File: src/rtl/bcd_display_scanner_if.sv
// Load/display bundle between a BCD value source and the multiplexed display scanner.
// Latency: none; this file holds wires only.
// Backpressure: none; the scanner accepts load in every cycle.
interface bcd_display_scanner_if;
    logic        load;
    logic [11:0] bcd_in;
    logic [3:0]  digit;
    logic [1:0]  digit_place;
    logic [2:0]  digit_en;
    logic        blank;
    logic        bcd_error;
    logic        frame_tick;

    // Value source side: presents a value and a load strobe, and observes the display drive.
    modport master (
        output load, bcd_in,
        input  digit, digit_place, digit_en, blank, bcd_error, frame_tick
    );

    // Scanner side.
    modport slave (
        input  load, bcd_in,
        output digit, digit_place, digit_en, blank, bcd_error, frame_tick
    );
endinterface

File: src/rtl/bcd_display_scanner.sv
// Time-multiplexes a 3-digit BCD value onto a common-drive display, with leading-zero blanking.
// Latency: outputs are decoded combinationally from registered state; a load is committed at the next frame end.
// Backpressure: none; load is always accepted and the last load before a frame end wins.
// Optional macro BCD_SCAN_BRIGHTNESS_PWM_EN adds a brightness[3:0] input that trims the on-time of each dwell.
module bcd_display_scanner #(
    parameter int SCAN_DIV = 1024,
    parameter int GUARD    = 16
) (
    input  logic clock,
    input  logic reset_n,
`ifdef BCD_SCAN_BRIGHTNESS_PWM_EN
    input  logic [3:0] brightness,
`endif
    bcd_display_scanner_if.slave bus
);
    localparam int CW = $clog2(SCAN_DIV);

    typedef enum logic [1:0] {
        SCAN_ONES     = 2'd0,
        SCAN_TENS     = 2'd1,
        SCAN_HUNDREDS = 2'd2
    } state_t;

    state_t        state;
    state_t        state_nxt;
    logic [CW-1:0] cnt;
    logic [11:0]   active;
    logic [11:0]   shadow;
    logic          pending;
    logic          wrap;
    logic          frame_end;
    logic          suppressed;
    logic          blank_c;
    logic [3:0]    digit_c;
    logic [2:0]    en_c;

    // SCAN_DIV is a power of two, so the last dwell cycle is the all-ones count.
    assign wrap      = &cnt;
    assign frame_end = wrap && (state == SCAN_HUNDREDS);

    // Dwell counter: free-running, wraps every SCAN_DIV cycles.
    always_ff @(posedge clock) begin
        if (!reset_n) begin
            cnt <= '0;
        end else begin
            cnt <= cnt + CW'(1);
        end
    end

    // Place state register.
    always_ff @(posedge clock) begin
        if (!reset_n) begin
            state <= SCAN_ONES;
        end else begin
            state <= state_nxt;
        end
    end

    // Place sequencing: ones -> tens -> hundreds -> ones, advancing only at dwell wrap.
    always_comb begin
        state_nxt = state;
        case (state)
            SCAN_ONES:     if (wrap) state_nxt = SCAN_TENS;
            SCAN_TENS:     if (wrap) state_nxt = SCAN_HUNDREDS;
            SCAN_HUNDREDS: if (wrap) state_nxt = SCAN_ONES;
            default:       state_nxt = SCAN_ONES;
        endcase
    end

    // Shadow/active value registers: the displayed value only changes at a frame boundary,
    // and a load landing exactly on the boundary goes straight to the display.
    always_ff @(posedge clock) begin
        if (!reset_n) begin
            active  <= '0;
            shadow  <= '0;
            pending <= 1'b0;
        end else begin
            if (bus.load) begin
                shadow <= bus.bcd_in;
            end
            if (frame_end) begin
                pending <= 1'b0;
                if (bus.load) begin
                    active <= bus.bcd_in;
                end else if (pending) begin
                    active <= shadow;
                end
            end else if (bus.load) begin
                pending <= 1'b1;
            end
        end
    end

    // Display decode: nibble select, leading-zero suppression, guard/brightness blanking, one-hot enable.
    always_comb begin
        digit_c    = 4'd0;
        suppressed = 1'b0;
        en_c       = 3'b000;
        case (state)
            SCAN_ONES: begin
                digit_c = active[3:0];
            end
            SCAN_TENS: begin
                digit_c    = active[7:4];
                suppressed = (active[11:8] == 4'd0) && (active[7:4] == 4'd0);
            end
            SCAN_HUNDREDS: begin
                digit_c    = active[11:8];
                suppressed = (active[11:8] == 4'd0);
            end
            default: begin
                digit_c    = 4'd0;
                suppressed = 1'b1;
            end
        endcase
        blank_c = (cnt < CW'(GUARD)) || suppressed;
`ifdef BCD_SCAN_BRIGHTNESS_PWM_EN
        if (cnt[CW-1 -: 4] > brightness) begin
            blank_c = 1'b1;
        end
`endif
        if (!blank_c) begin
            case (state)
                SCAN_ONES:     en_c = 3'b001;
                SCAN_TENS:     en_c = 3'b010;
                SCAN_HUNDREDS: en_c = 3'b100;
                default:       en_c = 3'b000;
            endcase
        end
    end

    assign bus.digit       = digit_c;
    assign bus.digit_place = state;
    assign bus.digit_en    = en_c;
    assign bus.blank       = blank_c;
    assign bus.frame_tick  = frame_end;
    assign bus.bcd_error   = (active[11:8] > 4'd9) || (active[7:4] > 4'd9) || (active[3:0] > 4'd9);

endmodule

File: src/flat_wrapper.sv
// flat-port wrapper written by rule: the top's interface ports become plain ports
module bcd_display_scanner_flat 
#(
    parameter int SCAN_DIV = 1024,
    parameter int GUARD    = 16
)
  (clock, reset_n, bus_load, bus_bcd_in, bus_digit, bus_digit_place, bus_digit_en, bus_blank, bus_bcd_error, bus_frame_tick);
  bcd_display_scanner_if bus_i ();
  input  logic clock;
  input  logic reset_n;
  input wire logic [$bits(bus_i.load)-1:0] bus_load;
  input wire logic [$bits(bus_i.bcd_in)-1:0] bus_bcd_in;
  output wire logic [$bits(bus_i.digit)-1:0] bus_digit;
  output wire logic [$bits(bus_i.digit_place)-1:0] bus_digit_place;
  output wire logic [$bits(bus_i.digit_en)-1:0] bus_digit_en;
  output wire logic [$bits(bus_i.blank)-1:0] bus_blank;
  output wire logic [$bits(bus_i.bcd_error)-1:0] bus_bcd_error;
  output wire logic [$bits(bus_i.frame_tick)-1:0] bus_frame_tick;
  assign bus_i.load = bus_load;
  assign bus_i.bcd_in = bus_bcd_in;
  assign bus_digit = bus_i.digit;
  assign bus_digit_place = bus_i.digit_place;
  assign bus_digit_en = bus_i.digit_en;
  assign bus_blank = bus_i.blank;
  assign bus_bcd_error = bus_i.bcd_error;
  assign bus_frame_tick = bus_i.frame_tick;
  bcd_display_scanner #(.SCAN_DIV(SCAN_DIV), .GUARD(GUARD)) u_core (.clock(clock), .reset_n(reset_n), .bus(bus_i));
endmodule
File: config.mk
export PLATFORM = ihp-sg13g2
export DESIGN_NAME = bcd_display_scanner_flat
export DESIGN_NICKNAME = d
export VERILOG_FILES = /design/src/rtl/bcd_display_scanner_if.sv /design/src/rtl/bcd_display_scanner.sv /design/src/flat_wrapper.sv
export SDC_FILE = /design/constraint.sdc
export NUM_CORES = 1
export LEC_CHECK = 0
export BUFFER_PORTS_ARGS = -buffer_cell sg13g2_buf_2
export CAP_MARGIN = 20
export CELL_PAD_IN_SITES_DETAIL_PLACEMENT = 0
export CELL_PAD_IN_SITES_GLOBAL_PLACEMENT = 2
export CORE_AREA = 20 20 90 162
export CTS_CLUSTER_SIZE = 8
export DETAILED_ROUTE_END_ITERATION = 7
export DIE_AREA = 0 0 110 182
export HOLD_SLACK_MARGIN = 0.05
export PLACE_DENSITY = 0.77
export SYNTH_ARGS = -nofsm -noshare
export SYNTH_HDL_FRONTEND = slang
export SYNTH_SLANG_ARGS = --single-unit
export TNS_END_PERCENT = 1
File: constraint.sdc
create_clock -name clock -period 1.3 [get_ports clock]
set_input_delay 0.13 -clock clock [delete_from_list [all_inputs] [get_ports clock]]
set_output_delay 0.13 -clock clock [all_outputs]
set_load 0.05 [all_outputs]
File: ihp-sg13g2_excerpts/config.mk
# Excerpt of ihp-sg13g2/config.mk
# A value set with ?= is a default, which the design's own settings replace.
export DONT_USE_CELLS += \
sg13g2_lgcp_1 \
sg13g2_sighold \
sg13g2_slgcp_1 \
sg13g2_dfrbp_2
export CORE_MARGIN ?= 17.5
export PLACE_DENSITY ?= 0.65
export MIN_ROUTING_LAYER    ?= Metal2
export MAX_ROUTING_LAYER    ?= Metal5
File: ihp-sg13g2_excerpts/tech.lef
# Excerpt of ihp-sg13g2/lef/sg13g2_tech.lef
LAYER Metal2
  TYPE ROUTING ;
  DIRECTION VERTICAL ;
  PITCH 0.48 ;
  WIDTH 0.20 ;
END Metal2
LAYER Metal3
  TYPE ROUTING ;
  DIRECTION HORIZONTAL ;
  PITCH 0.42 ;
  WIDTH 0.20 ;
END Metal3
LAYER Metal4
  TYPE ROUTING ;
  DIRECTION VERTICAL ;
  PITCH 0.48 ;
  WIDTH 0.20 ;
END Metal4
LAYER Metal5
  TYPE ROUTING ;
  DIRECTION HORIZONTAL ;
  PITCH 0.42 ;
  WIDTH 0.20 ;
END Metal5
# Excerpt of ihp-sg13g2/lef/sg13g2_stdcell.lef
SITE CoreSite
  CLASS CORE ;
  SIZE 0.48 BY 3.78 ;
END CoreSite
File: ihp-sg13g2_excerpts/setRC.tcl
# Excerpt of ihp-sg13g2/setRC.tcl
# Resistance in kohm and capacitance in pF, per um of wire. Final timing uses extracted values instead.
set_layer_rc -layer Metal2 -resistance 2.53519E-03 -capacitance 1.69121E-04
set_layer_rc -layer Metal3 -resistance 1.54329E-03 -capacitance 1.82832E-04
set_layer_rc -layer Metal4 -resistance 6.31424E-04 -capacitance 1.66454E-04
set_layer_rc -layer Metal5 -resistance 6.84051E-04 -capacitance 8.57431E-05
set_wire_rc -signal -resistance 2.07259E-03 -capacitance 1.73072E-04
set_wire_rc -clock -resistance 2.48603E-03 -capacitance 1.44812E-04
File: ihp-sg13g2_excerpts/cells.lib
/* Parts of the Liberty data used for synthesis and timing (excerpt, values as in the source). It
   holds, for a selection of cell families, the type with the most total area after synthesis. Some
   cells of the worst setup path after synthesis are included. Delay tables are given for some arcs
   of that path. Everything else is left out. */
/* ihp-sg13g2/lib/sg13g2_stdcell_typ_1p20V_25C.lib */
library (sg13g2_stdcell_typ_1p20V_25C) {
  delay_model : table_lookup;
  capacitive_load_unit (1,pf);
  leakage_power_unit : "1pW";
  time_unit : "1ns";
  voltage_unit : "1V";
  nom_temperature : 25;
  nom_voltage : 1.2;
  operating_conditions (sg13g2_stdcell_typ_1p20V_25C) {
    process : 1;
    temperature : 25;
    voltage : 1.2;
  }
  lu_table_template (TIMING_DELAY_7x7ds1) {
    variable_1 : input_net_transition;
    variable_2 : total_output_net_capacitance;
  }
  cell (sg13g2_a21oi_1) {
    area : 9.072;
    cell_leakage_power : 114.477;
    pin (Y) {
      direction : "output";
      function : "!((A1*A2)+B1)";
    }
    pin (A1) {
      direction : "input";
      capacitance : 0.00301392;
    }
    pin (A2) {
      direction : "input";
      capacitance : 0.00304949;
    }
    pin (B1) {
      direction : "input";
      capacitance : 0.00287829;
    }
  }
  cell (sg13g2_and2_1) {
    area : 9.072;
    cell_leakage_power : 137.61;
    pin (X) {
      direction : "output";
      function : "(A*B)";
    }
    pin (A) {
      direction : "input";
      capacitance : 0.00254256;
    }
    pin (B) {
      direction : "input";
      capacitance : 0.00253612;
    }
  }
  cell (sg13g2_dfrbpq_1) {
    area : 48.9888;
    cell_leakage_power : 510.516;
    pin (Q) {
      direction : "output";
      function : "IQ";
      timing () {
        related_pin : "CLK";
        timing_sense : non_unate;
        timing_type : rising_edge;
        cell_rise (TIMING_DELAY_7x7ds1) {
          index_1 ("0.0186, 0.0966, 0.174, 0.3294, 0.6408, 1.263, 2.5074");
          index_2 ("0.001, 0.0234, 0.039, 0.0648, 0.108, 0.18, 0.3");
          values ( \
            "0.156312, 0.221556, 0.264872, 0.336742, 0.456284, 0.655461, 0.98727", \
            "0.193883, 0.259702, 0.303134, 0.374646, 0.494267, 0.693571, 1.02603", \
            "0.219552, 0.28525, 0.328671, 0.400172, 0.519756, 0.718981, 1.05283", \
            "0.258003, 0.323679, 0.367198, 0.438686, 0.558207, 0.75734, 1.0894", \
            "0.313349, 0.378983, 0.422406, 0.494019, 0.613563, 0.812697, 1.14462", \
            "0.389671, 0.455303, 0.498808, 0.570266, 0.689911, 0.889149, 1.22102", \
            "0.492522, 0.55849, 0.601935, 0.673454, 0.793027, 0.992345, 1.32417" \
          );
        }
      }
    }
    pin (CLK) {
      direction : "input";
      capacitance : 0.00276968;
    }
    pin (D) {
      direction : "input";
      capacitance : 0.00141962;
    }
    pin (RESET_B) {
      direction : "input";
      capacitance : 0.00508666;
    }
    ff (IQ,IQN) {
      clear : "RESET_B'";
      clocked_on : "CLK";
      next_state : "D";
    }
  }
  cell (sg13g2_mux2_1) {
    area : 18.144;
    cell_leakage_power : 246.339;
    pin (X) {
      direction : "output";
      function : "(!S*A0)+(S*A1)";
    }
    pin (A0) {
      direction : "input";
      capacitance : 0.00278055;
    }
    pin (A1) {
      direction : "input";
      capacitance : 0.00288461;
    }
    pin (S) {
      direction : "input";
      capacitance : 0.00505031;
    }
  }
  cell (sg13g2_nand2_1) {
    area : 7.2576;
    cell_leakage_power : 81.2456;
    pin (Y) {
      direction : "output";
      function : "!(A*B)";
    }
    pin (A) {
      direction : "input";
      capacitance : 0.00288593;
    }
    pin (B) {
      direction : "input";
      capacitance : 0.00297812;
    }
  }
  cell (sg13g2_o21ai_1) {
    area : 9.072;
    pin (Y) {
      direction : "output";
      function : "!((A1+A2)*B1)";
      timing () {
        related_pin : "A1";
        timing_sense : negative_unate;
        timing_type : combinational;
        cell_rise (TIMING_DELAY_7x7ds1) {
          index_1 ("0.0186, 0.0966, 0.174, 0.3294, 0.6408, 1.263, 2.5074");
          index_2 ("0.001, 0.0234, 0.039, 0.0648, 0.108, 0.18, 0.3");
          values ( \
            "0.0668415, 0.223627, 0.330984, 0.508018, 0.804765, 1.29807, 2.12143", \
            "0.0953483, 0.256032, 0.363672, 0.540956, 0.837477, 1.33134, 2.15476", \
            "0.113884, 0.283765, 0.391799, 0.569293, 0.86581, 1.36012, 2.18272", \
            "0.14018, 0.334521, 0.447091, 0.626565, 0.923634, 1.41808, 2.24234", \
            "0.177062, 0.419033, 0.545726, 0.737104, 1.04045, 1.5361, 2.35958", \
            "0.230108, 0.545586, 0.69841, 0.92049, 1.25197, 1.76604, 2.59242", \
            "0.311662, 0.729801, 0.929623, 1.20332, 1.59581, 2.17108, 3.04503" \
          );
        }
      }
    }
    pin (A1) {
      direction : "input";
      capacitance : 0.00337155;
    }
    pin (A2) {
      direction : "input";
      capacitance : 0.0033406;
    }
    pin (B1) {
      direction : "input";
      capacitance : 0.00320963;
    }
  }
}
-- Word-level counts from Yosys, hierarchy flattened
Index checks and enable logic that the tools add are counted.
Widths: inputs -> output; s select.
- $add $sub $neg: 1
- multiply operators: 0
- div/mod/pow operators: 0
- magnitude comparators: 4
- equality and inequality tests: 5
- shift operators: 0
- muxes and demuxes: 10
- bitwise gates (word level): 1
- reductions and logical operators: 13
- operator list (operator ; count):
    $mux 12 ; 2
    $gt 4x4->1 const B ; 3
    $pmux 4 s3 ; 1
    $add 10x1->10 const B ; 1
    $lt 10x5->1 const B ; 1
    $reduce_and 10->1 ; 1
    $pmux 3 s3 ; 1
    $logic_not 4->1 ; 2
    $mux 2 ; 3
    $ne 2x1->1 const B ; 3
    $pmux 2 s3 ; 1
    $logic_or 1x1->1 ; 3
    $mux 3 ; 1
    $pmux 1 s3 ; 1
    $reduce_and 3->1 ; 1
    $eq 2x1->1 const B ; 1
    $eq 2x2->1 const B ; 1
    $logic_and 1x1->1 ; 2
    $logic_not 2->1 ; 1
    $reduce_and 2->1 ; 1
    $reduce_bool 2->1 ; 1
    $reduce_or 2->1 ; 1
    $not 1->1 ; 1
- register bits after elaboration: 37
- latch bits: 0
- bits in writable memories: 0
- memory bits (read-only): 0
- input port bits: 15
- output and inout bits: 12
- memories kept: 0

-- Logic depth before layout (Yosys ltp)
- word-level depth: 5
- depth in mapped cells: 5

-- Least setup slack after synthesis
OpenSTA, ideal clock, no wires.
- path type: register to output
- from: reg u_core.state[0], in the netlist u_core.bus.digit_place[0]
- to: out bus_blank
- data arrival time: 1.151 ns
- path slack: 0.019 ns
- stages on the path, launching flop included: 5
- path buffers: 0
- cell sequence: dfrbpq_1 > inv_1 > nor4_1 > a21oi_1 > o21ai_1
- longest elaborated chain between the ends: 3
- elaborated cells on any way between the ends: 5
- those cells by class: eq/ne: 2; mux: 1; reduce/logical: 2
- ends and longest elaborated chain (element ; line ; RTL):
    from (decl) ; bcd_display_scanner.sv:24 ; state_t state;
    from (signal assigned) ; bcd_display_scanner.sv:55 ; state <= state_nxt;
    $eq 2x2->1, or another cell as far along ; bcd_display_scanner.sv:99 ; case (state)
    $pmux 1 s3 (*) ; bcd_display_scanner.sv:99 ;
    $logic_or 1x1->1 (*) ; bcd_display_scanner.sv:116 ; blank_c = (cnt < CW'(GUARD)) || suppressed;
    to (decl) ; flat_wrapper.sv:16 ; output wire logic [$bits(bus_i.blank)-1:0] bus_blank;
Mark *: on every way between the ends. The rest lies on a longest branch, timed or not.

-- Worst setup path in the final report
- from: reg u_core.cnt[2]
- to: reg u_core.active[1]
- longest elaborated chain between the ends: 3
- ends and longest elaborated chain (element ; line ; RTL):
    from (decl) ; bcd_display_scanner.sv:26 ; logic [CW-1:0] cnt;
    from (signal assigned) ; bcd_display_scanner.sv:46 ; cnt <= cnt + CW'(1);
    $reduce_and 10->1 ; bcd_display_scanner.sv:38 ; assign wrap = &cnt;
    $logic_and 1x1->1 ; bcd_display_scanner.sv:39 ; assign frame_end = wrap && (state == SCAN_HUNDREDS);
    $reduce_and 2->1 (no source line) ; - ;
    to (signal assigned) ; bcd_display_scanner.sv:84 ; active <= bus.bcd_in;
    to (signal assigned) ; bcd_display_scanner.sv:86 ; active <= shadow;
    to (decl) ; bcd_display_scanner.sv:27 ; logic [11:0] active;
Every way passes these cells.
A chain may end at the register's enable or synchronous reset.

-- Cells and area after synthesis, for the excerpt's cell types
- cells by type (cell type ; count ; area of all instances (um^2)):
    dfrbpq_1 ; 37 ; 1812.6
    mux2_1 ; 11 ; 199.6
    a21oi_1 ; 17 ; 154.2
    and2_1 ; 16 ; 145.2
    nand2_1 ; 20 ; 145.2
    o21ai_1 ; 7 ; 63.5
    other types (19) ; 78 ; 767.5
    total ; 186 ; 3287.7

-- Worst setup path after synthesis, arc by arc
OpenSTA, ideal clock, no wires.
- path type: register to output
- launch clock arrival: 0.0000 ns
- arc by arc (cell type ; arc ; edges ; input slew (ns) ; output load (pF) ; arc delay (ns)):
    dfrbpq_1 ; CLK->Q ; rise->rise ; 0.0000 ; 0.0575 ; 0.3073
    inv_1 ; A->Y ; rise->fall ; 0.2397 ; 0.0180 ; 0.1454
    nor4_1 ; B->Y ; fall->rise ; 0.1048 ; 0.0031 ; 0.1629
    a21oi_1 ; A2->Y ; rise->fall ; 0.1187 ; 0.0058 ; 0.1006
    o21ai_1 ; A1->Y ; fall->rise ; 0.0855 ; 0.0500 ; 0.4346
- data arrival time: 1.1508 ns
- data required time: 1.1700 ns
- path slack: 0.0192 ns

==> flow_metrics.env <==
export IMPL_status="finished clean"
export IMPL_slew_viol_final=0
export IMPL_drv_fanout=0
export IMPL_antenna_found_initial=0
export IMPL_wl_per_cell_um=21.1
export IMPL_crit_buf_inv=1
export IMPL_synth_cell_type_count=25
export IMPL_nNetsFinal=282
export IMPL_cts_hold_buf=0
export IMPL_n_fill_cell=625
export IMPL_ir_drop_mv=3.68
export IMPL_whs_endpoint="u_core.shadow[8]"
export IMPL_place_hpwl_mm=4.41
export IMPL_antenna_cells=0
export IMPL_worstRegToRegCells=5
export IMPL_p_total_uw=2170
export IMPL_num_vias=1322
export IMPL_setup_viol=0
export IMPL_globalRouteOverflowTotal=0
export IMPL_drt_iter0_markers=26
export IMPL_grt_pass1_wl_mm=9.15
export IMPL_cts_buffers=9
export IMPL_antenna_left=0
export IMPL_internal_power_uw=1860
export IMPL_clkLatencyLatePin_ps=230
export IMPL_rows=36
export IMPL_clock_power_share=0.238
export IMPL_power_frac_seq=0.725
export IMPL_place_area_um2=3840
export IMPL_relSlewSlack=0.918
export IMPL_clk_path_buf_depth=2
export IMPL_die_area_um2=20000
export IMPL_grt_max_degree=9
export IMPL_syn2layout_area_growth_pct=23.8
export IMPL_worst_endpoint_arrival_ps=1340
export IMPL_worstPathCellList="nand4_1 -> or4_1 -> or2_2 -> buf_8 -> mux2_2"
export IMPL_ys_ff_latch=37
export IMPL_drv_cap=0
export IMPL_critical_path_max_stage_delay_ps=250
export IMPL_initial_core_util=0.347
export IMPL_die_h_um=182
export IMPL_portBuffers=26
export IMPL_worstSetupPathType="reg -> reg"
export IMPL_ys_seq_area_frac=0.551
export IMPL_switching_share=0.144
export IMPL_ios=27
export IMPL_switchingPower_uw=312
export IMPL_route_metal4_wl_um=24
export IMPL_fp_dieW_um=110
export IMPL_p_per_area_nw_per_um2=534
export IMPL_viasPerCell=4.93
export IMPL_synth_area_um2=3290
export IMPL_tritoncts="done"
export IMPL_core_area_um2=9470
export IMPL_r2r_start="u_core.cnt[2]"
export IMPL_h_tree_depth=3
export IMPL_drive_gt1_frac=0.187
export IMPL_rrSetupSlack_ps=70
export IMPL_netlist_instances=186
export IMPL_clk_pin_slew_ps=40
export IMPL_wl_metal2_mm=3.46
export IMPL_wirelength_mm=5.65
export IMPL_whs_path_depth=3
export IMPL_finalCritPeriodShare=0.946
export IMPL_track_usage=0.0441
export IMPL_cts_num_sinks=37
export IMPL_grt_pass1_vias=1389
export IMPL_cp_end_kind="flop"
export IMPL_taps=0
export IMPL_cp_slowest_cell="or4_1"
export IMPL_cp_top_family="simple AND/OR/NAND/NOR gates"
export IMPL_wl_metal3_mm=2.17
export IMPL_firstDrtPassIters=4
export IMPL_place_ws_ps=58.1
export IMPL_fin_crit_ps=1230
export IMPL_worst_path_max_fanout=8
export IMPL_drc=0
export IMPL_ys_warn_count=1
export IMPL_worstHoldPathType="in -> reg"
export IMPL_ctsRootBufferMaster="buf_4"
export IMPL_grt_setup_unrepaired="true"
export IMPL_cp_start_kind="flop"
export IMPL_clock_skew_ps=5.80
export IMPL_setup_slack_ps=70.5
export IMPL_avgSynthCellArea_um2=17.7
export IMPL_p_comb_frac=0.037
export IMPL_worstHoldStart="bus_bcd_in[8]"
export IMPL_worstPathRequired_ps=1410
export IMPL_fin_area_um2=4070
export IMPL_tightestPinTransition_ps=207
export IMPL_reg2reg_to="u_core.active[1]"
export IMPL_p_leak_uw=0.348
export IMPL_whs_ps=98.7
export IMPL_fmax_ghz=0.813
export IMPL_hold_violations=0
export IMPL_gp_congestion=0.499
export IMPL_post_route_util=0.430
[worst reg2reg max path: stages, from the launching register on]
cell and delay [ps]:
dfrbpq_1 220, nand4_1 200, or4_1 250, or2_2 190, buf_8 110, mux2_2 140
[per-stage QoR]
step,TNS (ps),instances
2_1_floorplan,0,222
3_3_place_gp,0,255
3_5_place_dp,0,255
4_1_cts,-1.14,267
5_1_grt,-29.5,268
6_report,0,268
[state kept, by name (all words and copies together) (netlist names)]
register                count
u_core.active              12
u_core.shadow              12
u_core.cnt                 10
u_core.bus.digit_place      2
u_core.pending              1
[repair_timing]
item / in CTS / in global routing
pin swaps: 1 / 6
setup buffers: 0 / 1
endpoints found under the hold margin: 0 / 0
endpoints found under the setup margin: 4 / 8
gates resized for setup: 5 / 11
[cells in the mapped netlist]
| cell type | instances | area share |
|---|---|---|
| dfrbpq_1 | 37 | 0.55 |
| and3_1 | 1 | 0.0039 |
| xor2_1 | 3 | 0.013 |
| nor2_1 | 14 | 0.031 |
| buf_1 | 7 | 0.015 |
| nand4_1 | 2 | 0.0066 |
| nor3_1 | 8 | 0.022 |
| or2_2 | 1 | 0.0033 |
| xnor2_1 | 7 | 0.031 |
| and4_1 | 1 | 0.0044 |
| nand2_1 | 20 | 0.044 |
| o21ai_1 | 7 | 0.019 |
| inv_1 | 6 | 0.0099 |
| nand3_1 | 3 | 0.0083 |
| a21oi_1 | 17 | 0.047 |
| nand2b_1 | 14 | 0.039 |
| and2_1 | 16 | 0.044 |
| tiehi | 1 | 0.0022 |
| or4_1 | 2 | 0.0088 |
| or2_1 | 1 | 0.0028 |
| nor4_1 | 3 | 0.0099 |
| nor2b_1 | 1 | 0.0028 |
| mux2_2 | 2 | 0.012 |
| mux2_1 | 11 | 0.061 |
| buf_8 | 1 | 0.0072 |
[area by class of cell]
class                      count  area (um^2)  area share
sequential                    37         1820       0.446
multi-input combinational    134         1400       0.344
timing repair buffer          42          403      0.0989
tie                           37          269      0.0660
clock buffer                   9          131      0.0321
inverter                       6         36.3     0.00891
clock inverter                 3         16.3     0.00401
[cell usage in the layout (no fill, tap or decap), drive strengths merged]
cell and count:
xnor2 7, nand4 2, a21oi 17, nor2 14, nor3 8, nand3 3, nor2b 1, buf 51
and2 16, nand2 20, inv 9, or2 2, or4 2, mux2 13, tiehi 37, nor4 3
nand2b 14, and4 1, dfrbpq 37, o21ai 7, and3 1, xor2 3
[power by group through the flow]
stage,combinational (uW),clock (uW),sequential [uW]
2_1_floorplan,46.9,0,1590
3_3_place_gp,81.7,0,1590
3_5_place_dp,81.0,0,1590
4_1_cts,81.3,545,1570
5_1_grt,94.1,590,1570
6_report,80.3,518,1580
[how the worst max path moves through the flow]
stage | start | endpoint | cells after the start
final | u_core.cnt[2] | u_core.active[1] | 5
after global routing | u_core.bus.digit_place[0] | bus_blank | 5
after global placement | u_core.cnt[2] | u_core.active[1] | 5
after detailed placement | u_core.cnt[2] | u_core.active[1] | 5
after CTS | u_core.bus.digit_place[0] | bus_blank | 5
after floorplan | u_core.bus.digit_place[0] | bus_blank | 4
[cell families (layout without fill, tap and decap cells)]
family / Yosys count / count (layout) / synth area share
buf+inv: 14 / 60 / 0.0326
other cells: 1 / 37 / 0.00221
compound gates: 24 / 24 / 0.0662
simple gates: 87 / 87 / 0.231
flops: 37 / 37 / 0.551
mux: 13 / 13 / 0.0728
xor+xnor: 10 / 10 / 0.0442
[per-layer routing]
layer	global-route usage	share of wire
Metal2	0.124	0.61
Metal3	0.0607	0.38
Metal4	0	0.0042
Metal5	0	0
(Power assumes the default switching activity.)
